===== src/rtl/rf_write_voter.sv =====
// Replicated register-file write voter (DMR compare / TMR majority) with rollback handshake.
// Optional saturating error counter enabled by defining RFV_ERR_CNT_EN.
module rf_write_voter #(
  parameter int NUM_CH = 3,
  parameter int ADDR_W = 5,
  parameter int DATA_W = 32,
  parameter int CNT_W  = 8
) (
  input  logic                     clk_i,
  input  logic                     rst_ni,
  input  logic [NUM_CH-1:0]        we_i,
  input  logic [NUM_CH*ADDR_W-1:0] waddr_i,
  input  logic [NUM_CH*DATA_W-1:0] wdata_i,
  output logic                     we_o,
  output logic [ADDR_W-1:0]        waddr_o,
  output logic [DATA_W-1:0]        wdata_o,
  output logic                     error_o,
  output logic [NUM_CH-1:0]        faulty_ch_o,
  output logic                     sticky_err_o,
  output logic                     rollback_req_o,
  input  logic                     rollback_ack_i,
  input  logic                     clr_i,
  output logic [CNT_W-1:0]         err_cnt_o
);
  localparam int SEL_W = $clog2(NUM_CH);

  generate
    if (NUM_CH != 2 && NUM_CH != 3) begin : g_bad_num_ch
      $fatal(1, "rf_write_voter: NUM_CH must be 2 or 3");
    end
  endgenerate

  typedef enum logic [1:0] {RUN, ROLLBACK, HOLD} state_t;
  state_t state;

  logic [NUM_CH-1:0][ADDR_W-1:0] addr_u;
  logic [NUM_CH-1:0][DATA_W-1:0] data_u;
  assign addr_u = waddr_i;
  assign data_u = wdata_i;

  // addr/data only matter when the write is enabled
  function automatic logic teq(input logic wa, input logic [ADDR_W-1:0] aa,
                               input logic [DATA_W-1:0] da, input logic wb,
                               input logic [ADDR_W-1:0] ab, input logic [DATA_W-1:0] db);
    return (wa == wb) && (!wa || (aa == ab && da == db));
  endfunction

  logic              v_err, v_rb;
  logic [SEL_W-1:0]  v_sel;
  logic [NUM_CH-1:0] v_faulty;

  generate
    if (NUM_CH == 3) begin : g_tmr
      logic eq01, eq02, eq12;
      always_comb begin
        eq01     = teq(we_i[0], addr_u[0], data_u[0], we_i[1], addr_u[1], data_u[1]);
        eq02     = teq(we_i[0], addr_u[0], data_u[0], we_i[2], addr_u[2], data_u[2]);
        eq12     = teq(we_i[1], addr_u[1], data_u[1], we_i[2], addr_u[2], data_u[2]);
        v_sel    = '0;
        v_err    = 1'b0;
        v_rb     = 1'b0;
        v_faulty = '0;
        if (eq01 && eq02) begin
          v_sel = '0;
        end else if (eq01) begin
          v_err = 1'b1; v_faulty = 3'b100;
        end else if (eq02) begin
          v_err = 1'b1; v_faulty = 3'b010;
        end else if (eq12) begin
          v_err = 1'b1; v_faulty = 3'b001; v_sel = SEL_W'(1);
        end else begin
          v_err = 1'b1; v_rb = 1'b1; v_faulty = '1;
        end
      end
    end else begin : g_dmr
      logic eq01;
      always_comb begin
        eq01     = teq(we_i[0], addr_u[0], data_u[0], we_i[1], addr_u[1], data_u[1]);
        v_sel    = '0;
        v_err    = !eq01;
        v_rb     = !eq01;
        v_faulty = eq01 ? '0 : '1;
      end
    end
  endgenerate

  logic              fwd_we;
  logic [ADDR_W-1:0] fwd_addr;
  logic [DATA_W-1:0] fwd_data;
  assign fwd_we   = !v_rb && we_i[v_sel];
  assign fwd_addr = fwd_we ? addr_u[v_sel] : '0;
  assign fwd_data = fwd_we ? data_u[v_sel] : '0;

  logic new_err;
  assign new_err = (state == RUN) && v_err;

  always_ff @(posedge clk_i or negedge rst_ni) begin
    if (!rst_ni) begin
      state          <= RUN;
      we_o           <= 1'b0;
      waddr_o        <= '0;
      wdata_o        <= '0;
      error_o        <= 1'b0;
      faulty_ch_o    <= '0;
      sticky_err_o   <= 1'b0;
      rollback_req_o <= 1'b0;
    end else begin
      we_o    <= 1'b0;
      waddr_o <= '0;
      wdata_o <= '0;
      error_o <= 1'b0;
      // clear first so an error in the same cycle is still recorded
      if (clr_i) begin
        sticky_err_o <= 1'b0;
        faulty_ch_o  <= '0;
      end
      case (state)
        RUN: begin
          we_o    <= fwd_we;
          waddr_o <= fwd_addr;
          wdata_o <= fwd_data;
          if (v_err) begin
            error_o      <= 1'b1;
            sticky_err_o <= 1'b1;
            faulty_ch_o  <= v_faulty;
          end
          if (v_rb) begin
            state          <= ROLLBACK;
            rollback_req_o <= 1'b1;
          end
        end
        ROLLBACK: begin
          if (rollback_ack_i) begin
            state          <= HOLD;
            rollback_req_o <= 1'b0;
          end
        end
        HOLD:    state <= RUN;
        default: state <= RUN;
      endcase
    end
  end

`ifdef RFV_ERR_CNT_EN
  always_ff @(posedge clk_i or negedge rst_ni) begin
    if (!rst_ni) begin
      err_cnt_o <= '0;
    end else if (new_err) begin
      if (clr_i)                err_cnt_o <= CNT_W'(1);
      else if (err_cnt_o != '1) err_cnt_o <= err_cnt_o + CNT_W'(1);
    end else if (clr_i) begin
      err_cnt_o <= '0;
    end
  end
`else
  assign err_cnt_o = '0;
  logic unused_cnt;
  assign unused_cnt = new_err;
`endif
endmodule

===== config.mk =====
export PLATFORM = ihp-sg13g2
export DESIGN_NAME = rf_write_voter
export DESIGN_NICKNAME = d
export VERILOG_FILES = /design/src/rtl/rf_write_voter.sv
export SDC_FILE = /design/constraint.sdc
export NUM_CORES = 1
export LEC_CHECK = 0
export ABC_AREA = 1
export BUFFER_PORTS_ARGS = -buffer_cell sg13g2_buf_1
export CORE_ASPECT_RATIO = 0.6
export CORE_MARGIN = 25
export CORE_UTILIZATION = 49
export DETAILED_ROUTE_END_ITERATION = 8
export PLACE_DENSITY = 0.84
export SLEW_MARGIN = 10
export SYNTH_ARGS = -nofsm -noshare
export SYNTH_HDL_FRONTEND = slang
export SYNTH_SLANG_ARGS = --single-unit
export TNS_END_PERCENT = 50

===== constraint.sdc =====
create_clock -name clk_i -period 1.05 [get_ports clk_i]
set_input_delay 0 -clock clk_i [delete_from_list [all_inputs] [get_ports clk_i]]
set_output_delay 0 -clock clk_i [all_outputs]
set_load 0.01 [all_outputs]

# [Yosys cells after proc, flatten, opt, wreduce, memory -nomap -nowiden]
# Cells that the tools add are included.
# W data, S select, Z words.
[totals] mem_count=0 latchBits=0 mem_bits_ro=0 wordCells=75 ramBits=0 ff_bits=46 output_inout_bits=52
[op_classes] n_mux=36 mul=0 bitwise_logic=0 n_div=0 n_lt_le_gt_ge=1 reduce_logical=18 n_addsub=0 n_eq_ne=12 shifts=0
[ops] op="$eq A32 B32 Y1" count=3
[ops] op="$mux W32" count=3
[ops] op="$bmux W32 S2" count=1
[ops] op="$mux W3" count=6
[ops] op="$mux W1" count=17
[ops] op="$eq A5 B5 Y1" count=3
[ops] op="$mux W5" count=3
[ops] op="$bmux W5 S2" count=1
[ops] op="$logic_and A1 B1 Y1" count=8
[ops] op="$mux W2" count=2
[ops] op="$ne A2 B2 Y1 const B" count=2
[ops] op="$pmux W2 S2" count=1
[ops] op="$eq A1 B1 Y1" count=3
[ops] op="$logic_not A1 Y1" count=3
[ops] op="$logic_or A1 B1 Y1" count=3
[ops] op="$lt A2 B3 Y1 const B" count=1
[ops] op="$reduce_and A3 Y1" count=1
[ops] op="$bmux W1 S2" count=1
[ops] op="$eq A2 B1 Y1 const B" count=1
[ops] op="$logic_not A2 Y1" count=1
[ops] op="$pmux W1 S2" count=1
[ops] op="$reduce_and A2 Y1" count=1
[ops] op="$reduce_bool A2 Y1" count=1

# [Logic depth before layout (Yosys ltp)]
# Gate-level depths: netlist of run 1.
[depth] ltp_word=13 depth_mapped=18 ltp_nobuf=15

# [Worst setup path before layout of run 1]
# Ideal clock, no wire load.
[synth_timing] path_type="input port to flip-flop" startpoint="input wdata_i[14]" endpoint="register wdata_o[10]" cell_stages=17 n_path_buf=4 setup_ns=0.118 path_slack_ns=-0.059 arrival_ns=0.992 required_time_ns=0.932 cell_sequence="buf_8 > nand2_1 > and2_1 > nand2_1 > nor2_1 > nand2_1 > nor2_2 > nor2b_1 > nor2_1 > buf_4 > nand2_2 > nand2_2 > nand2_1 > nand2_2 > buf_8 > buf_16 > nor2b_2"
[synth_between] elab_chain_cells=12 word_cells_on_any_way=23
[synth_rtl] item="start, declared" line_no="13" text="input logic [NUM_CH*DATA_W-1:0] wdata_i,"
[synth_rtl] item="$eq A32 B32 Y1" line_no="45" text="return (wa == wb) && (!wa || (aa == ab && da == db));"
[synth_rtl] item="$logic_and A1 B1 Y1" line_no="45"
[synth_rtl] item="$logic_or A1 B1 Y1" line_no="45"
[synth_rtl] item="$logic_and A1 B1 Y1" line_no="45"
[synth_rtl] item="$mux W1" line_no="67" text="end else if (eq02) begin"
[synth_rtl] item="$mux W1" line_no="65" text="end else if (eq01) begin"
[synth_rtl] item="$mux W1" line_no="63" text="if (eq01 && eq02) begin"
[synth_rtl] item="$bmux W1 S2" line_no="90" text="assign fwd_we = !v_rb && we_i[v_sel];"
[synth_rtl] item="$mux W1 (not written as such)" line_no="90"
[synth_rtl] item="$logic_and A1 B1 Y1" line_no="90"
[synth_rtl] item="$mux W32 (*)" line_no="92" text="assign fwd_data = fwd_we ? data_u[v_sel] : '0;"
[synth_rtl] item="$mux W32 (*)" line_no="117" text="case (state)"
[synth_rtl] item="end signal, assigned" line_no="121" text="wdata_o <= fwd_data;"
[synth_rtl] item="end, declared" line_no="16" text="output logic [DATA_W-1:0] wdata_o,"
# Every way passes the cells marked *; elsewhere a longest branch is shown, timed or not. The select of a mux whose other input is x is not followed.
# A chain may end at the register's enable or synchronous reset.

# [Worst setup path in the final report of run 1]
[layout_timing] startpoint="input wdata_i[64]" endpoint="register wdata_o[16]"
[layout_between] elab_chain_cells=13 word_cells_on_any_way=25
[layout_rtl] item="$eq A32 B32 Y1" line_no="45"
[layout_rtl] item="$logic_and A1 B1 Y1" line_no="45"
[layout_rtl] item="$logic_or A1 B1 Y1" line_no="45"
[layout_rtl] item="$logic_and A1 B1 Y1" line_no="45"
[layout_rtl] item="$mux W1" line_no="69" text="end else if (eq12) begin"
[layout_rtl] item="$mux W1" line_no="67"
[layout_rtl] item="$mux W1" line_no="65"
[layout_rtl] item="$mux W1" line_no="63"
[layout_rtl] item="$bmux W1 S2" line_no="90"
[layout_rtl] item="$mux W1 (not written as such)" line_no="90"
[layout_rtl] item="$logic_and A1 B1 Y1" line_no="90"
[layout_rtl] item="$mux W32 (*)" line_no="92"
[layout_rtl] item="$mux W32 (*)" line_no="117"
# Marks and branches as above.

==> run summary, run 1 <==
status = finished with violations
failing checks = setup timing
die span in x = 216 um
DP HPWL = 24300 um
Leak = 300 nW
vias post-DR = 6258
top cells by area, synth = dfrbpq_1 (28%), nand2_1 (22%), nor2_1 (9.0%)
Net Sw Frac = 27.2%
sequential power share = 46.4%
slew at the pin closest to its max-slew limit = 0.278 ns
Syn Inst Count = 734
Synth Area per Inst = 11.0 um^2
period utilization = 124%
cell area after synthesis = 8090 um^2
CTS sink cnt = 46
Setup Viol. Count Final = 45
number of fill cells in the layout = 652
PD cells = 461 nW/um^2
synth cell count leaders = nand2_1 (250), nor2_1 (100), inv_1 (76), nand3_1 (52), dfrbpq_1 (46)
WL final = 32100 um
nets@finish = 1243
Area growth syn-to-layout = 56.0%
Residual DRC = 0
critical path endpoint category = flop
post-route insts no fill = 1125
cell mode on critical path = nand2_2
TritonCTS Buffers = 9
routed length per instance = 28.5 um
vias in the first global route = 6086
buffers from clock root to sink, at most = 2
Crit path max-delay family = simple AND/OR/NAND/NOR gates
max-fanout violation count = 0
First-pass DRT Iterations = 5
Tap Count = 0
IO Port Bufs = 161
worst r2r dst = wdata_o[16]$_DFF_PN0_
Antenna Cells = 0
fin crit period = 1.30 ns
clock transition at the registers of the reported paths = 0.03 ns
Root Driver = buf_8
max-cap viol count = 0
Logic pwr share = 34.3%
RSZ-0062 raised after global routing = yes
RD Place Congestion = 0.574
Core Rows = 25
largest net degree at the start of global routing = 9
All-Layer GR Usage = 12.3%
Clk pwr share = 19.3%
CP arrival = 1.37 ns
share of cells above drive strength 1 = 30.1%
IR drop worst, VDD = 0.0110 V
fmax = 770 MHz
final core utilization = 80.9%
CP required = 1.12 ns
first-pass GRT wire length = 43500 um
Final Slew Violations = 0
setup TNS = -9.43 ns
H-tree depth = 3
Worst Hold Launch = clr_i
vias per cell = 5.56
worst setup path class = input pin to flop
DIE AREA = 32300 um^2
FF-to-FF setup slack = 0.21 ns
die height = 150 um
Startpoint Class = input pin
R2R depth = 7
crit path cell chain = buf_8, buf_8, a22oi_1, nand2_1, nor2_1, nand2_1, nor2_2, nand2_2, nand2_2, nand2_2, nand2_2, nand2_2, nand2_2, buf_8, buf_16, nor2b_2
antenna-violating nets left = 0
post-synth top area cell = dfrbpq_1
setup slack at placement = -0.486 ns
Seq/Total Area, Yosys = 27.9%
skew final = 0.00545 ns
Unique masters post-synth = 27
Crit Path Max Fanout = 8
Yosys Warn Count = 1
Core Area = 15600 um^2
initial antenna violation count = 0
final worst slack = -0.249 ns
worst hold path cell count = 2
Starting Density = 51.8%
Yosys reg bits = 46
1st-iter DRT viols = 613
clock latency on the worst-skew pair = 0.18 ns
Critical-path top delay cell = nand2_2
Int Power = 0.00424 W
max_slew headroom = 88.9%
ys flop type = dfrbpq_1
Slowest Stage Delay on Critical Path = 0.14 ns
Synth top area share = 27.9%
I/O pin total = 170
Sw Pwr = 0.00158 W
worst reg2reg startpoint = state[0]$_DFFE_PN0P_
worst hold path endpoint = sticky_err_o$_DFF_PN0_
most frequent cell after synthesis = nand2_1
Worst Hold Class = input pin to flop
grt ovf = 0
Pwr Total = 0.00582 W
Fin. Hold Viols = 0
CTS tree = built
placed cell count = 1080
Worst Path Buf+Inv = 4
[routing by layer]
layer   global-route usage [%]  wire length [um]  up-vias
Metal5                   0.164               493        -
Metal4                   0.836              2900       29
Metal3                    22.1             14800      445
Metal2                    26.7             13900     2744
Metal1                       -                 -     3040
[worst reg2reg max path, stage by stage, from the launching register on]
cell	delay, ns
dfrbpq_1	0.18
nor2_1	0.08
inv_1	0.05
a21oi_2	0.06
nand2_2	0.08
buf_8	0.12
buf_16	0.09
nor2b_2	0.06
[cell type report]
| class | instances | area (um^2) | area share [%] |
|---|---|---|---|
| sequential | 46 | 2250 | 17.9 |
| timing repair buffer | 401 | 4090 | 32.4 |
| multi-input combinational | 571 | 5430 | 43.0 |
| inverter | 88 | 568 | 4.50 |
| clock inverter | 2 | 10.9 | 0.0862 |
| clock buffer | 9 | 212 | 1.68 |
| tie | 8 | 58.1 | 0.460 |
[worst max path at each step]
stage / slack [ns] / endpoint / from / cells after the start
after global routing: -0.29 / wdata_o[16]$_DFF_PN0_ / wdata_i[67] / 17
after CTS: -0.13 / wdata_o[7]$_DFF_PN0_ / wdata_i[95] / 17
final: -0.25 / wdata_o[16]$_DFF_PN0_ / wdata_i[64] / 16
after floorplan: -0.04 / wdata_o[10]$_DFF_PN0_ / wdata_i[14] / 17
after detailed placement: -0.49 / wdata_o[26]$_DFF_PN0_ / wdata_i[87] / 14
after global placement: -0.41 / wdata_o[26]$_DFF_PN0_ / wdata_i[93] / 16
[cell families after synthesis]
kind of cell	share of synthesized area [%]
AND/OR/NAND/NOR	47.9
buffers and inverters	11.6
flip-flops	27.9
XOR/XNOR	7.89
AO/OA/AOI/OAI	4.57
other	0.0897
[flip-flops by register name, indices dropped and copies added (netlist names)]
register        cells
we_o                1
state               2
error_o             1
wdata_o            32
sticky_err_o        1
faulty_ch_o         3
waddr_o             5
rollback_req_o      1
[through the flow]
stage	instance area (um^2)	hold WS (ns)
global placement	10600	0.159
finish	12600	0.0221
floorplan	8170	0.0810
detailed placement	10600	0.168
global route	12600	0.0137
CTS	12000	0.00306
[placed cells by master (no fill, tap or decap), types with 28 or more instances in the layout]
master    instances
buf_1           269
nor2_1           59
nor2_2           42
nand2_1         162
dfrbpq_1         46
buf_8            51
buf_2            80
nand2_2          94
inv_2            28
nand3_1          52
inv_1            59
[timing repair]
| action | in CTS | in global routing |
|---|---|---|
| endpoints found under the setup margin | 43 | 45 |
| gates cloned | 0 | 0 |
| pin swaps | 61 | 52 |
| setup buffers | 32 | 4 |
| hold buffers | 1 | 0 |
| resized for setup | 198 | 120 |
| hold endpoints to repair | 2 | 0 |
[power groups by stage]
stage               Sequential, W  Clock (W)  Combinational [W]
floorplan                 0.00277          0           0.000756
global placement          0.00272          0            0.00148
detailed placement        0.00273          0            0.00152
CTS                       0.00270    0.00113            0.00177
global route              0.00272    0.00120            0.00213
finish                    0.00270    0.00112            0.00199
No activity file was read; power rests on OpenSTA's default activity.
==> run 2, diff against run 1 <==
==> constraint.sdc (replaced) <==
create_clock -name clk_i -period 1.05 [get_ports clk_i]
set_input_delay 0.105 -clock clk_i [delete_from_list [all_inputs] [get_ports clk_i]]
set_output_delay 0.105 -clock clk_i [all_outputs]
set_load 0.01 [all_outputs]
==> run summary, run 2 (synthesized netlist as in run 1, its figures left out) <==
commonest non-fill, non-tap cell in the layout = buf_1
RSZ-0062 raised after global routing = yes
R2R depth = 7 (unchanged)
Core Area = 15600 um^2 (unchanged)
Fin. Hold Viols = 0 (unchanged)
biggest regs = wdata_o (32), waddr_o (5), faulty_ch_o (3)
initial antenna violation count = 0 (unchanged)
All-Layer GR Usage = 11.9% (-0.48 points)
worst r2r dst = wdata_o[13]$_DFF_PN0_
routed length per instance = 27.4 um (-3.8%)
vias post-DR = 6012 (-3.9%)
worst reg2reg startpoint = state[0]$_DFFE_PN0P_
commonest non-fill, non-tap cells in the layout = buf_1 (270), nand2_1 (196), buf_2 (67)
CP required = 1.12 ns (about the same)
grt ovf = 0 (unchanged)
I/O pin total = 170 (unchanged)
die height = 150 um (unchanged)
Tap Count = 0 (unchanged)
max_slew headroom = 90.6% (+1.7 points)
1st-iter DRT viols = 585 (-4.6%)
fin crit period = 1.40 ns (+0.0967 ns)
first-pass GRT wire length = 41900 um (-3.8%)
antenna-violating nets left = 0 (unchanged)
clock latency on the worst-skew pair = 0.19 ns (about the same)
Global Route Metal3 Usage = 21.1% (-1.0 points)
RD Place Congestion = 0.603 (+4.9%)
largest net degree at the start of global routing = 9 (unchanged)
DIE AREA = 32300 um^2 (unchanged)
worst hold path cell count = 2 (unchanged)
slew at the pin closest to its max-slew limit = 0.235 ns (-0.0437 ns)
Core Rows = 25 (unchanged)
global route hottest layer = Metal2
Worst Hold Launch = rollback_ack_i
period utilization = 133% (+9.2 points)
worst hold path endpoint = state[0]$_DFFE_PN0P_
clock transition at the registers of the reported paths = 0.03 ns (about the same)
failing checks = setup timing
FF-to-FF setup slack = 0.18 ns (-0.03 ns)
Antenna Cells = 0 (unchanged)
Final Slew Violations = 0 (unchanged)
IR drop worst, VDD = 0.0150 V (+36%)
max-fanout violation count = 0 (unchanged)
CP arrival = 1.46 ns (+0.09 ns)
die span in x = 216 um (unchanged)
PD cells = 473 nW/um^2 (+2.5%)
share of cells above drive strength 1 = 26.1% (-4.1 points)
Crit Path Max Fanout = 8 (unchanged)
Starting Density = 51.8% (unchanged)
Startpoint Class = input pin
IO Port Bufs = 161 (unchanged)
vias in the first global route = 5857 (-3.8%)
final worst slack = -0.346 ns (-0.0967 ns)
max-cap viol count = 0 (unchanged)
skew final = 0.00682 ns (+0.00137 ns)
DP HPWL = 24200 um (-0.42%)
WL final = 30300 um (-5.5%)
GRT Metal4 Usage = 0.292% (-0.54 points)
CTS tree = built
TritonCTS Buffers = 9 (unchanged)
nets@finish = 1223 (-1.6%)
worst setup path class = input pin to flop
Metal2 usage = 25.8% (-0.88 points)
fmax = 716 MHz (-6.9%)
Worst Hold Class = input pin to flop
Root Driver = buf_8
Leak = 315 nW (+4.8%)
final core utilization = 77.7% (-3.2 points)
number of fill cells in the layout = 705 (+8.1%)
vias per cell = 5.44 (-2.2%)
Most flops, register = wdata_o
H-tree depth = 3 (unchanged)
Area growth syn-to-layout = 49.8%
status = finished with violations
First-pass DRT Iterations = 4 (-1)
Pwr Total = 0.00573 W (-1.6%)
setup slack at placement = -0.524 ns (-0.0388 ns)
max reg flops = 32 (unchanged)
CTS sink cnt = 46 (unchanged)
critical path endpoint category = flop
Setup Viol. Count Final = 45 (unchanged)
buffers from clock root to sink, at most = 2 (unchanged)
setup TNS = -12.93 ns (-3.50 ns)
Residual DRC = 0 (unchanged)
## run 2: timing repair
item / CTS / global route
pin swaps: 63 / 55
gates cloned: 0 / 0
endpoints found under the setup margin: 45 / 45
hold buffers: 0 / 0
setup buffers: 13 / 5
gates resized for setup: 149 / 96
endpoints found under the hold margin: 0 / 0
## run 2: worst max path at each step
| stage | startpoint | to | slack, ns | cells after the start |
|---|---|---|---|---|
| 6_report | wdata_i[61] | wdata_o[14]$_DFF_PN0_ | -0.35 | 15 |
| 3_5_place_dp | wdata_i[59] | wdata_o[26]$_DFF_PN0_ | -0.52 | 16 |
| 4_1_cts | wdata_i[59] | waddr_o[2]$_DFF_PN0_ | -0.22 | 15 |
| 2_1_floorplan | wdata_i[14] | wdata_o[10]$_DFF_PN0_ | -0.14 | 17 |
| 3_3_place_gp | wdata_i[59] | wdata_o[0]$_DFF_PN0_ | -0.48 | 16 |
| 5_1_grt | wdata_i[61] | wdata_o[14]$_DFF_PN0_ | -0.41 | 15 |
## run 2: cell type report
cell class	count	area [um^2]	share of cell area [%]
Clock buffer	9	212	1.75
Clock inverter	2	10.9	0.0898
Inverter	88	548	4.52
Multi-Input combinational cell	571	5320	43.9
Sequential cell	46	2250	18.6
Tie cell	8	58.1	0.479
Timing Repair Buffer	381	3720	30.7
## run 2: metrics by stage
stage,hold WS (ns),area [um^2],std cells
after global routing,0.0882,12100,1105
final,0.0890,12100,1105
after detailed placement,0.277,10600,1079
after CTS,0.0772,11600,1102
after floorplan,0.186,8170,741
after global placement,0.267,10600,1079
## run 2: critical path, cell delays in order
cell	delay (ns)
buf_1	0.07
buf_1	0.10
nand2_1	0.07
nand3_1	0.14
nor2_1	0.12
nand2_1	0.08
nor2_2	0.08
nand2_2	0.05
nand2_2	0.07
nand2_2	0.15
buf_8	0.12
buf_8	0.08
nand2_1	0.06
nand2_2	0.06
nor2b_2	0.09
## run 2: power by group
part / switching [W] / internal [W] / total [W]
clock network: 0.000486 / 0.000636 / 0.00112
registers: 0.0000463 / 0.00266 / 0.00271
logic: 0.00101 / 0.000886 / 0.00190
## run 2: metal layers
| metal | wire, um | up-vias |
|---|---|---|
| Metal1 | - | 2997 |
| Metal2 | 13400 | 2625 |
| Metal3 | 14400 | 358 |
| Metal4 | 1890 | 32 |
| Metal5 | 601 | - |
